### src/rtl/lcd_pkg.sv
// Shared definitions for the LCD SPI write engine.
// Holds the one-hot state encoding, the position of the D/C flag in the
// incoming 9-bit word, the command/data flag values and the default timing
// parameters used by lcd_spi_write and lcd_spi_tick.
package lcd_pkg;

   // One-hot state codes, one bit per state
   localparam logic [5:0] ST_IDLE  = 6'b000001;
   localparam logic [5:0] ST_SETUP = 6'b000010;
   localparam logic [5:0] ST_SHIFT = 6'b000100;
   localparam logic [5:0] ST_HOLD  = 6'b001000;
   localparam logic [5:0] ST_DONE  = 6'b010000;
   localparam logic [5:0] ST_GAP   = 6'b100000;

   typedef enum logic [5:0] {
      IDLE  = ST_IDLE,
      SETUP = ST_SETUP,
      SHIFT = ST_SHIFT,
      HOLD  = ST_HOLD,
      DONE  = ST_DONE,
      GAP   = ST_GAP
   } lcdState_t;

   // Bit 8 of the incoming word selects command (0) or data (1)
   localparam int DC_BIT = 8;
   localparam logic DC_CMD  = 1'b0;
   localparam logic DC_DATA = 1'b1;

   // Default timing: sys_clk cycles per SCLK half-period, and post-done gap
   localparam int DEF_HALF_PERIOD = 2;
   localparam int DEF_GAP_CYCLES  = 3;

endpackage

### src/rtl/lcd_spi_tick.sv
// Half-period timebase for the SPI engine.
// Counts sys_clk cycles and flags the last cycle of every HALF_PERIOD-long
// phase, so the FSM can move SCLK exactly on phase boundaries.
// Ports:
//   i_clk      system clock
//   i_rst_n    asynchronous active-low reset
//   i_restart  synchronous restart: holds the counter at zero, no tick
//   o_tick     high during the final cycle of each half-period
module lcd_spi_tick
   import lcd_pkg::*;
#(
   parameter int HALF_PERIOD = DEF_HALF_PERIOD
) (
   input  logic i_clk,
   input  logic i_rst_n,
   input  logic i_restart,
   output logic o_tick
);

   // A one-cycle half-period still needs a 1-bit counter to exist
   localparam int CW = (HALF_PERIOD > 1) ? $clog2(HALF_PERIOD) : 1;
   localparam logic [CW-1:0] LAST = CW'(HALF_PERIOD - 1);

   logic [CW-1:0] r_count;
   logic          w_atLast;

   assign w_atLast = (r_count == LAST);
   assign o_tick   = w_atLast && !i_restart;

   // Counter wraps on the last cycle of a phase, so consecutive phases
   // follow each other with no dead cycle and it never wraps mid-phase
   always_ff @(posedge i_clk or negedge i_rst_n) begin
      if (!i_rst_n) begin
         r_count <= '0;
      end else if (i_restart || w_atLast) begin
         r_count <= '0;
      end else begin
         r_count <= r_count + CW'(1);
      end
   end

endmodule

### src/rtl/lcd_spi_write.sv
// Serial write engine for the LCD panel.
// Accepts one 9-bit word (bit 8 = D/C, bits 7:0 = payload) when en_write is
// high in IDLE, shifts the payload out MSB-first on a mode-0 SPI link, and
// pulses wr_done for one cycle when the byte has been sent. A short gap
// follows during which new requests are ignored.
// Ports:
//   sys_clk    system clock
//   sys_rst_n  asynchronous active-low reset
//   en_write   level request, data valid
//   data       [8] D/C flag, [7:0] byte to send
//   wr_done    one-cycle completion pulse
//   busy       high from latch until the end of the gap
//   lcd_sclk   SPI clock, idle low
//   lcd_mosi   SPI data, MSB first
//   lcd_dc     0 = command, 1 = data
//   lcd_cs     chip select, active low
module lcd_spi_write
   import lcd_pkg::*;
#(
   parameter int HALF_PERIOD = DEF_HALF_PERIOD,
   parameter int GAP_CYCLES  = DEF_GAP_CYCLES
) (
   input  logic       sys_clk,
   input  logic       sys_rst_n,
   input  logic       en_write,
   input  logic [8:0] data,
   output logic       wr_done,
   output logic       busy,
   output logic       lcd_sclk,
   output logic       lcd_mosi,
   output logic       lcd_dc,
   output logic       lcd_cs
);

   localparam int GW = (GAP_CYCLES > 1) ? $clog2(GAP_CYCLES) : 1;
   localparam logic [GW-1:0] GAP_LAST = GW'(GAP_CYCLES - 1);

   lcdState_t r_state, w_stateNext;
   logic [7:0]    r_shift, w_shiftNext;
   logic [2:0]    r_bitCnt, w_bitNext;
   logic [GW-1:0] r_gapCount, w_gapNext;
   logic r_sclk, w_sclkNext;
   logic r_mosi, w_mosiNext;
   logic r_dc, w_dcNext;
   logic r_cs, w_csNext;
   logic r_busy, w_busyNext;
   logic r_done, w_doneNext;
   logic w_tick;
   logic w_restart;

   // The half-period timer only runs in the SCLK-timed states; SETUP,
   // SHIFT and HOLD chain back to back so the timer free-runs across them
   assign w_restart = (r_state != SETUP) && (r_state != SHIFT) && (r_state != HOLD);

   lcd_spi_tick #(
      .HALF_PERIOD(HALF_PERIOD)
   ) uTick (
      .i_clk    (sys_clk),
      .i_rst_n  (sys_rst_n),
      .i_restart(w_restart),
      .o_tick   (w_tick)
   );

   // State and output registers; every port is driven directly by a flop
   always_ff @(posedge sys_clk or negedge sys_rst_n) begin
      if (!sys_rst_n) begin
         r_state    <= IDLE;
         r_shift    <= '0;
         r_bitCnt   <= '0;
         r_gapCount <= '0;
         r_sclk     <= 1'b0;
         r_mosi     <= 1'b0;
         r_dc       <= 1'b0;
         r_cs       <= 1'b1;
         r_busy     <= 1'b0;
         r_done     <= 1'b0;
      end else begin
         r_state    <= w_stateNext;
         r_shift    <= w_shiftNext;
         r_bitCnt   <= w_bitNext;
         r_gapCount <= w_gapNext;
         r_sclk     <= w_sclkNext;
         r_mosi     <= w_mosiNext;
         r_dc       <= w_dcNext;
         r_cs       <= w_csNext;
         r_busy     <= w_busyNext;
         r_done     <= w_doneNext;
      end
   end

   // Next-state and next-output logic. In SHIFT, the falling SCLK tick
   // presents the next bit (the shift register keeps the current bit at
   // position 7, so the next one is at position 6); the rising tick either
   // starts the next bit or, after bit 7's low phase, moves to HOLD.
   always_comb begin
      w_stateNext = r_state;
      w_shiftNext = r_shift;
      w_bitNext   = r_bitCnt;
      w_gapNext   = r_gapCount;
      w_sclkNext  = r_sclk;
      w_mosiNext  = r_mosi;
      w_dcNext    = r_dc;
      w_csNext    = r_cs;
      w_busyNext  = r_busy;
      w_doneNext  = 1'b0;
      case (r_state)
         IDLE: begin
            w_csNext   = 1'b1;
            w_sclkNext = 1'b0;
            if (en_write) begin
               w_shiftNext = data[7:0];
               w_dcNext    = data[DC_BIT];
               w_mosiNext  = data[7];
               w_csNext    = 1'b0;
               w_busyNext  = 1'b1;
               w_bitNext   = 3'd0;
               w_stateNext = SETUP;
            end
         end
         SETUP: begin
            if (w_tick) begin
               w_sclkNext  = 1'b1;
               w_stateNext = SHIFT;
            end
         end
         SHIFT: begin
            if (w_tick) begin
               if (r_sclk) begin
                  w_sclkNext = 1'b0;
                  if (r_bitCnt != 3'd7) begin
                     w_shiftNext = {r_shift[6:0], 1'b0};
                     w_mosiNext  = r_shift[6];
                  end
               end else if (r_bitCnt == 3'd7) begin
                  w_stateNext = HOLD;
               end else begin
                  w_sclkNext = 1'b1;
                  w_bitNext  = r_bitCnt + 3'd1;
               end
            end
         end
         HOLD: begin
            if (w_tick) begin
               w_csNext    = 1'b1;
               w_doneNext  = 1'b1;
               w_stateNext = DONE;
            end
         end
         DONE: begin
            w_gapNext   = '0;
            w_stateNext = GAP;
         end
         GAP: begin
            if (r_gapCount == GAP_LAST) begin
               w_gapNext   = '0;
               w_busyNext  = 1'b0;
               w_stateNext = IDLE;
            end else begin
               w_gapNext = r_gapCount + GW'(1);
            end
         end
         default: begin
            w_stateNext = IDLE;
            w_sclkNext  = 1'b0;
            w_csNext    = 1'b1;
            w_busyNext  = 1'b0;
         end
      endcase
   end

   assign wr_done  = r_done;
   assign busy     = r_busy;
   assign lcd_sclk = r_sclk;
   assign lcd_mosi = r_mosi;
   assign lcd_dc   = r_dc;
   assign lcd_cs   = r_cs;

endmodule

### config.mk
export PLATFORM = asap7
export DESIGN_NAME = lcd_spi_write
export DESIGN_NICKNAME = d
export VERILOG_FILES = /design/src/rtl/lcd_pkg.sv /design/src/rtl/lcd_spi_tick.sv /design/src/rtl/lcd_spi_write.sv
export SDC_FILE = /design/constraint.sdc
export NUM_CORES = 1
export LEC_CHECK = 0
export BUFFER_PORTS_ARGS = -buffer_cell BUFx2_ASAP7_75t_R
export CORE_MARGIN = 1
export CORE_UTILIZATION = 62
export CORNER = WC
export CTS_BUF_LIST = BUFx16f_ASAP7_75t_R
export CTS_CLUSTER_SIZE = 25
export DETAILED_ROUTE_END_ITERATION = 10
export PLACE_DENSITY = 0.85
export SLEW_MARGIN = 10
export SYNTH_ARGS = -nofsm -noshare
export SYNTH_HDL_FRONTEND = slang
export SYNTH_SLANG_ARGS = --single-unit
### constraint.sdc
# times in ps, capacitances in fF
create_clock -name sys_clk -period 690 [get_ports sys_clk]
set_input_delay 34.5 -clock sys_clk [delete_from_list [all_inputs] [get_ports sys_clk]]
set_output_delay 34.5 -clock sys_clk [all_outputs]
set_load 2 [all_outputs]
# --- Word-level counts from Yosys, hierarchy flattened ---
# Index checks and enable logic that the tools add are counted.
totals:
  register_bits: 25
  latch_bits: 0
  ramBits: 0
  mem_bits_ro: 0
  in_bits: 12
  out_inout_bits: 6
  n_memories: 0
op_classes:
  addsub: 3
  n_mul: 0
  div_mod_pow: 0
  n_lt_le_gt_ge: 0
  eq_ne: 22
  shift: 0
  muxes: 38
  bitwise_logic: 3
  reduce_logical: 17
ops:
  columns: ["cell", "count"]
  rows:
  - ["2-to-1 mux 6 bit", 7]
  - ["case mux 6 bit (6 select lines)", 1]
  - ["2-to-1 mux 7 bit", 4]
  - ["2-to-1 mux 1 bit", 14]
  - ["!= test 2 bit (second input constant)", 7]
  - ["case mux 7 bit (2 select lines)", 1]
  - ["2-to-1 mux 3 bit", 4]
  - ["AND reduction 5 bit", 2]
  - ["case mux 1 bit (3 select lines)", 3]
  - ["OR reduction 4 bit", 2]
  - ["AND reduction 7 bit", 1]
  - ["== test 6 x 1 -> 1 bit (second input constant)", 1]
  - ["== test 6 x 2 -> 1 bit (second input constant)", 1]
  - ["== test 6 x 3 -> 1 bit (second input constant)", 1]
  - ["== test 6 x 4 -> 1 bit (second input constant)", 1]
  - ["== test 6 x 5 -> 1 bit (second input constant)", 1]
  - ["== test 6 bit (second input constant)", 1]
  - ["!= test 2 x 1 -> 1 bit (second input constant)", 3]
  - ["!= test 6 x 2 -> 1 bit (second input constant)", 1]
  - ["!= test 6 x 3 -> 1 bit (second input constant)", 1]
  - ["!= test 6 x 4 -> 1 bit (second input constant)", 1]
  - ["case mux 3 bit (2 select lines)", 1]
  - ["AND reduction 3 bit", 2]
  - ["case mux 2 bit (2 select lines)", 1]
  - ["15 further kinds", 21]

# --- Logic depth before layout (Yosys ltp) ---
# Gate-level depths: netlist of run 1.
logic_depth:
  depth_word: 7
  mapped_depth: 8
  ltp_nobuf: 5

# --- Modules after synthesis ---
# A second synthesis of run 1 with hierarchy kept.
unflattened:
  cells_unflattened: 149
  hier_area_um2: 21.228
by_module_without_submodules:
  columns: ["module", "instances", "cells_per_inst", "area_per_inst_um2", "seq_area_each_um2"]
  rows:
  - ["lcd_spi_write", 1, 144, 20.514, 9.098]
  - ["lcd_spi_tick", 1, 5, 0.714, 0.379]

# --- Worst setup path after synthesis of run 1 ---
# Ideal clock, no wire load.
synth_timing:
  path_type: "flip-flop to flip-flop"
  start: "reg r_state[5]"
  end: "reg r_shift[2]"
  setup_ps: 34.1
  t_arrival_ps: 380.4
  required_ps: 655.9
  slack_ps: 275.5
  path_stages_with_launch: 7
  n_path_buf: 1
  period_less_slack_ps: 414.5
  cell_sequence: "DFFASRHQNx1 > AND4x2 > AND3x2 > BUFx6f > AO32x1 > OA211x2 > AO21x2"
synth_between:
  elab_chain_cells: 7
synth_rtl:
  columns: ["element", "line", "source"]
  rows:
  - ["start, declared", "lcd_spi_write.sv:38", "lcdState_t r_state, w_stateNext;"]
  - ["start signal, assigned", "lcd_spi_write.sv:78", "r_state <= w_stateNext;"]
  - ["!= test 6 x 2 -> 1 bit or != test 6 x 3 -> 1 bit (tied branches)", "lcd_spi_write.sv:53", "assign w_restart = (r_state != SETUP) && (r_state != SHIFT) && (r_state != HOLD);"]
  - ["logical AND 1 bit (2 in series)", "lcd_spi_write.sv:53", null]
  - ["logical NOT 1 bit", "lcd_spi_tick.sv:28", "assign o_tick = w_atLast && !i_restart;"]
  - ["logical AND 1 bit", "lcd_spi_tick.sv:28", null]
  - ["!= test 2 x 1 -> 1 bit (no line)", null, null]
  - ["AND reduction 5 bit (no line)", null, null]
  - ["end signal, assigned", "lcd_spi_write.sv:79", "r_shift <= w_shiftNext;"]
  - ["end, declared", "lcd_spi_write.sv:39", "logic [7:0] r_shift, w_shiftNext;"]
# Several ways; a longest one is shown, not always the timed one.
# A chain may end at the register's enable or synchronous reset.

# --- Worst setup path in the final report of run 1 ---
# Same ends and word-level chain as after synthesis.

==> results by stage, run 1 <==
Timing:
- Setup repair after global routing left no endpoint under its margin.
- Dividing the final minimum period by the clock period gives 0.648.
- The final max-slew violation count came to 0.
- In this run the tightest slew margin relative to its limit is 0.482.
- The top achievable clock speed is 2240 MHz.
- At the pin with the least slew margin, the transition time is 166 ps.
- For the finished layout, the period the worst path requires is 447 ps.
- Across the routed clock network, the largest skew measured is 2.36 ps.
- The number of setup violations in the final report is 0.
- The final number of hold-violating endpoints was 0.
- On the final layout, the worst hold slack is 14.4 ps.
- The final worst-path setup slack is 243 ps.
- The total negative slack for setup checks is 0 ps.

Clocking:
- The maximum clock insertion buffer count is 2.
- CTS placed an instance of BUFx16f at the clock tree root.
- The later-pin clock latency in the skew report is 51 ps.
- Clock tree synthesis found a total of 25 sinks.
- The number of hold buffers added after CTS was 0.
- The number of instances resized during post-cts repair is 0.
- TritonCTS built the clock tree.
- Post-CTS timing repair inserted 0 buffers for setup.
- The CTS H-tree depth is 1.
- After clock tree synthesis, the clock-pin slew on the worst setup and hold paths is 16 ps.
- TritonCTS created 3 clock buffers.

Detailed routing:
- In this run the remaining antenna-violating nets after routing total 0.
- The sum of routed wire segments on M2 is 118 um.
- After the first detailed-routing iteration, the DRC count stood at 27.
- After detailed routing, the number of remaining DRC violations is 0.
- The M3 wire length is 188 um.
- The first TritonRoute pass finished after 4 iterations.
- In the routed layout, each cell is associated on average with a via count of 6.33.
- The post-detailed-route wirelength per cell is 1.58 um.
- The total via count in the routed design is 1,425.
- The total length of routed M4 wires is 36 um.
- Summed over all layers, the routed wires come to 355 um.

Synth:
- In the synthesized netlist the dominant register cell turns out to be DFFASRHQNx1.
- The post-synthesis instance area is 20.7 sq um.
- The proportion of synthesized chip area in sequential cells is 0.459.
- The unique cell type count in the Yosys netlist is 32.
- The share of synthesized area in the top cell type comes to 0.459.
- By area the synthesized netlist is led by DFFASRHQNx1, OA211x2, INVx1, AOI21x1, NAND2x1.
- The flip-flop and latch count after synthesis is 25.
- Counting instances in the post-synthesis netlist gives the leading cell types as DFFASRHQNx1, INVx1, NAND2x1, OA211x2.
- After synthesis, the share of flip-flops with an asynchronous set or reset is 1.00.
- Synthesis handed over a netlist of 144 instances.
- The count of yosys warnings during synthesis is 1.
- The most numerous cell in the Yosys netlist is DFFASRHQNx1.
- The biggest area contributor in the post-synthesis netlist is DFFASRHQNx1.
- The mean area per synthesized cell is 0.143 sq um.

Power and ir drop:
- The worst voltage drop across the vdd grid is 4830 uV.
- The leakage power is 247 nW.
- The clock share of power is 0.228.
- Internal power comes to 100 uW.
- The combinational share of power is 0.413.
- The switching component of the power is 53.4 uW.
- The power per cell area is 6270 nW/um^2.
- The sequential share of power is 0.359.
- The switching share of power is 0.346.

GRT:
- The combined global-route utilization of all metal layers is 0.0791.
- In the global route stage, M3 resource usage came out at 0.176.
- The layer carrying the most global-route usage is M3.
- The maximum number of pins on one net before global-route repair is 26.
- The first global-routing pass estimated 611 um of wire.
- The M2 track demand over resource in global routing is 0.168.
- The via count of the first global-routing pass came to 1,398.
- The global route total overflow is 0.
- In the global route stage, M4 resource usage came out at 0.0175.

Setup path:
- The critical path goes through AND4x2 -> AND3x2 -> AO32x1 -> OA211x2 -> AO21x2.
- The worst setup path is captured at a flip-flop.
- The arrival time of data at the critical path endpoint is 467 ps.
- For flop-to-flop paths, the worst setup slack is 243 ps.
- The critical path starts at r_state[5].
- The worst setup path is of the reg2reg kind.
- On the critical path, the stage with the largest delay is an instance of DFFASRHQNx1.
- The startpoint identified for the worst register-to-register timing path is r_state[5].
- In this run the worst path has a maximum fanout of 11.
- The maximum single-stage delay on the critical path is 118 ps.
- The data required time of the worst path is 710 ps.
- The type of origin of the critical path is a flip-flop.

Placed design:
- The number of buffers added on ports is 17.
- Including well taps, the total number of placed cells is 221.
- The routability-driven placement congestion ratio is 0.506.
- The worst-case setup slack after placement is 248 ps.
- The HPWL reported at the end of detailed placement is 264 um.

Job:
- Max-cap violations in this run came to 0.

Floorplan:
- The floorplan step set the die height to 7.77 um.
- The region available for standard cell placement spans 32.5 sq um.
- The width of the die is 7.77 um.
- The floorplan row count is 21.
- The initial utilization of the core area, before any placement, comes to 0.637.
- The die covers 60.4 sq um.
- The boundary pin count is 18.

Hold path:
- The class of the most critical hold timing path is in2async.

Layout:
- Relative to the synthesized area, the layout overhead comes to 18.9%.
- For this run, the post-layout net count is 196.
- 0 antenna diodes ended up in the layout.
- In the final layout, the share of cells above drive strength 1 is 0.311.
- The count of cells in the finished layout, fillers not included, comes to 225.

Status:
- The run finished with clean final reports.
## metrics by stage
step                instance area, sq um  utilization  power (mW)
global placement                    23.6        0.726       0.117
global route                        24.6        0.757       0.159
detailed placement                  23.6        0.726       0.118
finish                              24.6        0.757       0.154
floorplan                           21.7            -       0.109
CTS                                 24.6        0.757       0.154
## worst paths after layout
check                                end  depth (start not counted)
setup / recovery              r_shift[2]                          5
hold / removal             r_gapCount[1]                          1
setup reg to reg              r_shift[2]                          5
hold reg to reg                   lcd_cs                          1
max in group asynchronous     r_state[0]                          1
min in group sys_clk          r_shift[0]                          2
## cell families after synthesis
| logic type | Yosys count | synth area share |
|---|---|---|
| buf+inv | 28 | 0.0762 |
| compound gates | 41 | 0.222 |
| xor+xnor | 2 | 0.0155 |
| simple gates | 47 | 0.225 |
| other cells | 1 | 0.00212 |
| flops | 25 | 0.459 |
## layout make-up
| cell class | count | area, sq um |
|---|---|---|
| multi-input combinational | 90 | 9.56 |
| sequential | 25 | 9.48 |
| fill | 166 | 7.89 |
| timing repair buffer | 17 | 1.24 |
| tap | 42 | 1.22 |
| tie | 25 | 1.09 |
| clock buffer | 3 | 0.962 |
| inverter | 22 | 0.962 |
| clock inverter | 1 | 0.0437 |
## sequential cells by signal (all words and copies together) (netlist names)
name,cells
r_shift,7
r_state,6
r_bitCnt,3
r_gapCount,2
busy,1
lcd_cs,1
lcd_dc,1
lcd_mosi,1
lcd_sclk,1
uTick.r_count,1
wr_done,1
## layout by cell type (no fill, tap or decap), types with 2 or more instances in the layout
cell / n
NAND2x1: 9
DFFASRHQNx1: 25
AND2x2: 5
AOI21x1: 7
OR2x2: 3
TIEHIx1: 25
OA211x2: 9
AO32x1: 3
BUFx16f: 3
OA21x2: 7
NOR2x1: 5
AND4x1: 5
INVx1: 23
XOR2x2: 2
AO21x2: 3
AO21x1: 7
AND3x1: 5
AND3x2: 2
AND4x2: 2
OR3x1: 6
BUFx2: 17
## per-layer routing
metal / vias to the layer above / share of wire
M2: 764 / 0.33
M3: 98 / 0.53
M5: 0 / 0.031
M1: 546 / -
M6: 0 / 0
M4: 17 / 0.10
M7: - / 0
## worst max-delay path: cells and delay by family, from the launching register on
kind,cells,cell delay (ps)
flip-flops,1,118
AND/OR/NAND/NOR,2,150
AO/OA/AOI/OAI,3,146
## power by group through the flow
stage / clock [mW] / combinational, mW / sequential, mW
floorplan: 0 / 0.0555 / 0.0540
global placement: 0 / 0.0615 / 0.0553
detailed placement: 0 / 0.0621 / 0.0558
CTS: 0.0353 / 0.0632 / 0.0553
global route: 0.0364 / 0.0664 / 0.0561
finish: 0.0351 / 0.0636 / 0.0554
Power figures use the tool's default switching activity.
==> inputs of run 2 (changes only) <==
- CORE_UTILIZATION: 62 -> 58
- PLACE_DENSITY: 0.85 -> 0.81
- clock period: 690 -> 465 ps (I/O delays scaled with it)
==> run 2 against run 1 <==
Net effect:
- flip-flop and latch count did not move
- clock-buffer cell count did not move
- clock power rose by 50%
==> results by stage, run 2 (synthesis results as in run 1) <==
Timing:
- The post-route clock skew is 2.22 ps (-0.146 ps).
- The final worst-path setup slack came to 39.3 ps (-204 ps).
- The total negative slack for setup checks is 0 ps (unchanged).
- The number of setup violations in the final report came to 0 (unchanged).
- The top achievable clock speed is 2350 MHz (+5.0%).
- The worst max-slew margin expressed relative to the limit is 0.471 (-0.0111).
- The final max-slew violation count was 0 (unchanged).
- The final clock period utilization by the worst path is 0.916 (+0.268).
- Setup repair after global routing left no endpoint under its margin.
- The slew at the pin closest to its max-slew limit is 169 ps (+3.54 ps).
- The time the final worst path needs with I/O delays and setup is 426 ps (-21.4 ps).
- The worst hold slack is 2.52 ps (-11.9 ps).
- The final number of hold-violating endpoints was 0 (unchanged).

Layout:
- The most flop-heavy register is r_shift.
- The net total in the final layout is 200 (+2.0%).
- The proportion of layout cells with a drive suffix above 1 was 0.332 (+0.0201).
- The number of antenna cells inserted was 0 (unchanged).
- The layout overhead on the synthesized area is 20.4%.
- The filler cell count in the final layout is 152 (-8.4%).
- The final instance count without filler cells is 229 (+1.8%).
- In the layout the commonest cells are DFFASRHQNx1, TIEHIx1, INVx1, BUFx2.
- The multi-input logic area is 9.56 sq um (unchanged).
- The final standard cell area without fillers is 24.9 sq um (+1.2%).
- In the final layout, the registers with the most flip-flops are r_shift (7), r_state (6), r_bitCnt (3).
- The flip-flop count of the largest register after layout is 7 (unchanged).
- The area used by sequential logic in the layout came to 9.48 sq um (unchanged).
- The end-of-flow core utilization was 0.739 (-0.0184).

Power and ir drop:
- The leakage power is 253 nW (+2.2%).
- The total power consumption of the routed design came to 230 uW (+49%).
- The power per cell area is 9260 nW/um^2 (+48%).
- The worst voltage drop across the vdd grid is 4460 uV (-7.6%).

Floorplan:
- The starting utilization of the core area is 0.613 (-0.0232).
- The core region area is 33.7 sq um (+3.8%).
- The boundary pin count came to 18 (unchanged).
- The overall die height is 7.97 um (+2.5%).
- The width of the die is 7.97 um (+2.5%).
- The floorplan row count was 21 (unchanged).
- The floorplan die area is 63.5 sq um (+5.1%).

Detailed routing:
- The post-detailed-route wirelength per cell is 1.52 um (-3.7%).
- The average vias per placed instance is 6.32 (-0.16%).
- The total via count in the routed design is 1,448 (+1.6%).
- The first-pass detailed-route iteration total is 3 (-1).
- The number of remaining DRC errors is 0 (unchanged).
- The detailed-route wire length is 348 um (-2.0%).
- The DRC violation total after the first TritonRoute iteration was 7 (-74%).
- The remaining number of nets flagged by the antenna check after routing came to 0 (unchanged).

Placed design:
- The number of buffers added on ports is 17 (unchanged).
- The routability-driven placement congestion ratio is 0.522 (+3.1%).
- The cell total after placement is 225 (+1.8%).
- The placement-stage cell area is 23.9 sq um (+1.2%).
- The worst-case setup slack after placement is 50.7 ps (-198 ps).
- The HPWL reported at the end of detailed placement was 268 um (+1.5%).

Setup path:
- STA classifies the critical path endpoint as a flip-flop.
- The maximum fanout along the worst path is 11 (unchanged).
- The beginning of the worst register-to-register path is r_state[2].
- The type of origin of the critical path is a flip-flop.
- The worst reg-to-reg path cell count is 5 (unchanged).
- The data required time of the worst path is 485 ps (-225 ps).
- The worst reg2reg path endpoint is r_shift[4].
- The arrival time of data at the critical path endpoint was 445 ps (-21 ps).
- The type of the setup path with the least slack is reg2reg.
- The register-to-register path setup slack is 39 ps (-204 ps).

Clocking:
- The register clock-pin slew on the reported worst setup and hold paths was 16 ps (about the same).
- The maximum clock insertion buffer count is 2 (unchanged).
- The later-pin clock latency in the skew report is 51 ps (about the same).
- The CTS H-tree depth is 1 (unchanged).
- The buffers inserted during post-CTS setup optimization is 0 (unchanged).
- The clock tree root driver cell is BUFx16f.
- The clock net sink count is 25 (unchanged).
- TritonCTS built the clock tree.
- The total clock buffers created by CTS is 3 (unchanged).
- The number of instances resized during post-cts repair was 0 (unchanged).
- The quantity of hold-fixing buffers added after cts is 0 (unchanged).

GRT:
- The M2 track demand over resource in global routing came to 0.154 (-0.0136).
- The combined global-route utilization of all metal layers is 0.0739 (-0.00523).
- The via count of the first global-routing pass came to 1,355 (-3.1%).
- The layer carrying the most global-route usage is M3.
- The maximum number of pins on one net before global-route repair is 26 (unchanged).
- The first-pass GRT wire length is 580 um (-5.1%).
- The global routing usage on M4 is 0.0191 (+0.00162).
- The global-route track usage on M3 is 0.167 (-0.00899).
- The global route total overflow is 0 (unchanged).

Job:
- The number of max-cap violations came to 0 (unchanged).

Hold path:
- The min-delay analysis places its worst path in the category in2async.

Status:
- The run finished with clean final reports.
==> run 2: how the worst max path moves through the flow <==
stage	depth (start not counted)	startpoint	slack, ps	endpoint
final	5	r_state[2]	39	r_shift[4]
after global routing	5	r_state[2]	31	r_shift[4]
after CTS	5	r_state[2]	43	r_shift[4]
after detailed placement	5	r_state[2]	51	r_shift[2]
after global placement	5	r_state[2]	59	r_shift[2]
after floorplan	6	r_state[5]	51	r_shift[2]
==> run 2: worst max-delay path: stages, from the launching register on <==
cell and delay (ps):
DFFASRHQNx1 120, INVx1 50, AND3x2 79, AO32x1 71
OA211x2 49, AO21x2 24
==> run 2: layer usage <==
metal / up-vias / wire length, um
M2: 773 / 115
M4: 17 / 36
M5: 0 / 11
M6: 0 / 0
M3: 104 / 185
M7: - / 0
M1: 554 / -
==> run 2: power breakdown <==
group | internal (mW) | leakage (nW) | switching (mW)
registers | 0.0660 | 55.3 | 0.0131
logic | 0.0493 | 176 | 0.0491
clock network | 0.0354 | 21.9 | 0.0173
==> run 2: cell type report <==
type,count,share of cell area
Multi-Input combinational cell,90,0.385
Clock buffer,3,0.0387
Tap cell,42,0.0492
Sequential cell,25,0.381
Inverter,22,0.0387
Tie cell,25,0.0440
Timing Repair Buffer,21,0.0615
Clock inverter,1,0.00234
==> inputs of run 3 (changes only) <==
- GPL_TIMING_DRIVEN: not set -> 0
==> run 3 against run 2 <==
Net effect:
- register-to-register slack lost 21 ps
- global-route usage grew 0.19 points
- combinational power shrank 0.8%
- worst setup slack lost 21 ps
- total power grew 0.87%
- clock skew grew 0.39 ps
- fmax shrank 4.7%
- sequential share of layout area shrank 0.70 points
- cell count grew 1.7%
- critical endpoint is now r_shift[2]
- largest cell class unchanged
==> results by stage, run 3 (synthesis results as in run 1) <==
Status:
- The flow ran to the end, and the final reports show no timing, DRC or antenna violations.

Timing:
- The worst max-slew margin expressed relative to the limit came to 0.467 (-0.00407).
- The final number of hold-violating endpoints came to 0 (unchanged).
- The final max-slew violation count came to 0 (unchanged).
- The final worst-path setup slack is 18.3 ps (-20.9 ps).
- The final clock period utilization by the worst path is 0.961 (+0.0450).
- The slew at the pin closest to its max-slew limit is 171 ps (+1.30 ps).
- Setup repair after global routing left no endpoint under its margin.
- The post-route clock skew is 2.61 ps (+0.395 ps).
- The time the final worst path needs with I/O delays and setup was 447 ps (+20.9 ps).
- The number of setup violations in the final report came to 0 (unchanged).
- The total negative slack for setup checks is 0 ps (unchanged).
- The top achievable clock speed is 2240 MHz (-4.7%).

Setup path:
- The type of origin of the critical path is a flip-flop.
- The maximum fanout along the worst path is 10 (-1).
- The category of the worst setup path capture point is a flip-flop.
- The worst setup path is of the reg2reg kind.
- The arrival time of data at the critical path endpoint is 466 ps (+21 ps).
- The data required time of the worst path was 485 ps (about the same).

Clocking:
- The clock net sink count is 25 (unchanged).
- The register clock-pin slew on the reported worst setup and hold paths is 16 ps (about the same).
- The maximum clock insertion buffer count is 2 (unchanged).
- The later-pin clock latency in the skew report is 51 ps (about the same).
- The CTS H-tree depth is 1 (unchanged).
- The total clock buffers created by CTS is 3 (unchanged).
- The clock tree root driver cell is BUFx16f.
- TritonCTS built the clock tree.

Floorplan:
- The width of the die is 7.97 um (unchanged).
- The core region area is 33.7 sq um (unchanged).
- The boundary pin count is 18 (unchanged).
- The overall die height is 7.97 um (unchanged).
- The floorplan die area was 63.5 sq um (unchanged).
- The floorplan row count was 21 (unchanged).
- The starting utilization of the core area is 0.613 (unchanged).

Detailed routing:
- The first-pass detailed-route iteration total is 2 (-1).
- The total length of routed M4 wires is 34 um (-5.6%).
- The total via count in the routed design was 1,481 (+2.3%).
- The M3 wire length is 186 um (+0.54%).
- The average vias per placed instance is 6.36 (+0.52%).
- The post-detailed-route wirelength per cell is 1.56 um (+2.5%).
- The remaining number of nets flagged by the antenna check after routing is 0 (unchanged).
- The detailed-route wire length was 363 um (+4.3%).
- The DRC violation total after the first TritonRoute iteration came to 15 (+8).
- The sum of routed wire segments on M2 is 130 um (+13%).
- The top routing layer in use is M5.
- The number of remaining DRC errors is 0 (unchanged).

Layout:
- The register with the most flip-flops in the final layout is r_shift.
- The proportion of layout cells with a drive suffix above 1 is 0.346 (+0.0140).
- In the layout the commonest cells are DFFASRHQNx1, TIEHIx1, INVx1, BUFx2.
- The flip-flop count of the largest register after layout came to 7 (unchanged).
- The layout overhead on the synthesized area is 22.7%.
- The net total in the final layout was 204 (+2.0%).
- The final instance count without filler cells came to 233 (+1.7%).
- In the final layout, the registers with the most flip-flops are r_shift (7), r_state (6), r_bitCnt (3).
- The end-of-flow core utilization is 0.752 (+0.0139).
- The number of antenna cells inserted was 0 (unchanged).

GRT:
- The global route total overflow was 0 (unchanged).
- The first-pass GRT wire length is 603 um (+4.0%).
- The maximum number of pins on one net before global-route repair is 26 (unchanged).
- The via count of the first global-routing pass came to 1,378 (+1.7%).
- The combined global-route utilization of all metal layers is 0.0758 (+0.00189).

Power and ir drop:
- The clock share of power was 0.227 (-0.002).
- The combinational share of power is 0.421 (-0.007).
- The switching share of power is 0.345 (about the same).
- The worst voltage drop across the vdd grid was 3670 uV (-18%).
- The total power consumption of the routed design is 232 uW (+0.87%).
- The switching component of the power is 80.2 uW (+0.84%).
- The internal portion of total power is 152 uW (+0.88%).
- The sequential share of power was 0.353 (+0.010).
- The leakage power is 270 nW (+6.9%).
- The power per cell area came to 9170 nW/um^2 (-0.98%).

Job:
- The number of max-cap violations is 0 (unchanged).

Placed design:
- The number of buffers added on ports is 17 (unchanged).
- The routability-driven placement congestion ratio came to 0.482 (-7.7%).
- The HPWL reported at the end of detailed placement was 268 um (+0.34%).
- The cell total after placement is 227 (+0.89%).
- The worst-case setup slack after placement is 21.4 ps (-29.3 ps).

Hold path:
- The min-delay analysis places its worst path in the category in2async.
-- run 3: routing by layer --
layer,GRT usage,vias up
M7,0,-
M6,0,0
M5,0.0208,0
M4,0.0191,14
M3,0.171,89
M2,0.158,816
M1,-,562
-- run 3: area by class of cell --
type	instances	area, sq um
Multi-Input combinational cell	90	9.56
Sequential cell	25	9.48
Buffer	6	0.612
Inverter	22	0.962
Tie cell	25	1.09
Fill cell	164	8.34
Clock buffer	3	0.962
Clock inverter	1	0.0583
Timing Repair Buffer	19	1.39
Tap cell	42	1.22
-- run 3: critical path: stages, from the launching register on --
cell         delay, ps
DFFASRHQNx1        115
AND4x2              77
AND3x2              50
BUFx6f              35
AO32x1              62
OA211x2             51
AO21x2              24
-- run 3: final timing paths --
path,from,cells after the start,end,slack [ps]
min reg2reg,lcd_cs,1,lcd_cs,84
min,sys_rst_n,1,r_shift[4],3
max in group asynchronous,sys_rst_n,1,r_state[0],380
max reg2reg,r_state[5],6,r_shift[2],18
min in group sys_clk,data[8],3,lcd_dc,24
max,r_state[5],6,r_shift[2],18
-- run 3: stage by stage --
step	instance area [sq um]	hold WS, ps
after floorplan	21.7	-19.6
after global placement	24.2	60.2
after detailed placement	24.2	62.2
after CTS	25.2	6.57
after global routing	25.3	8.77
final	25.3	3.38
-- run 3: what timing repair did --
| item | CTS | global route |
|---|---|---|
| setup endpoints to repair | 0 | 1 |
| hold buffers | 0 | 0 |
| setup buffers | 0 | 2 |
| gates resized for setup | 0 | 0 |
-- run 3: power groups by stage --
stage | Clock [mW] | Combinational, mW | Sequential (mW)
finish | 0.0527 | 0.0978 | 0.0819
global route | 0.0551 | 0.102 | 0.0830
CTS | 0.0535 | 0.0973 | 0.0818
detailed placement | 0 | 0.0962 | 0.0825
global placement | 0 | 0.0945 | 0.0816
floorplan | 0 | 0.0822 | 0.0801
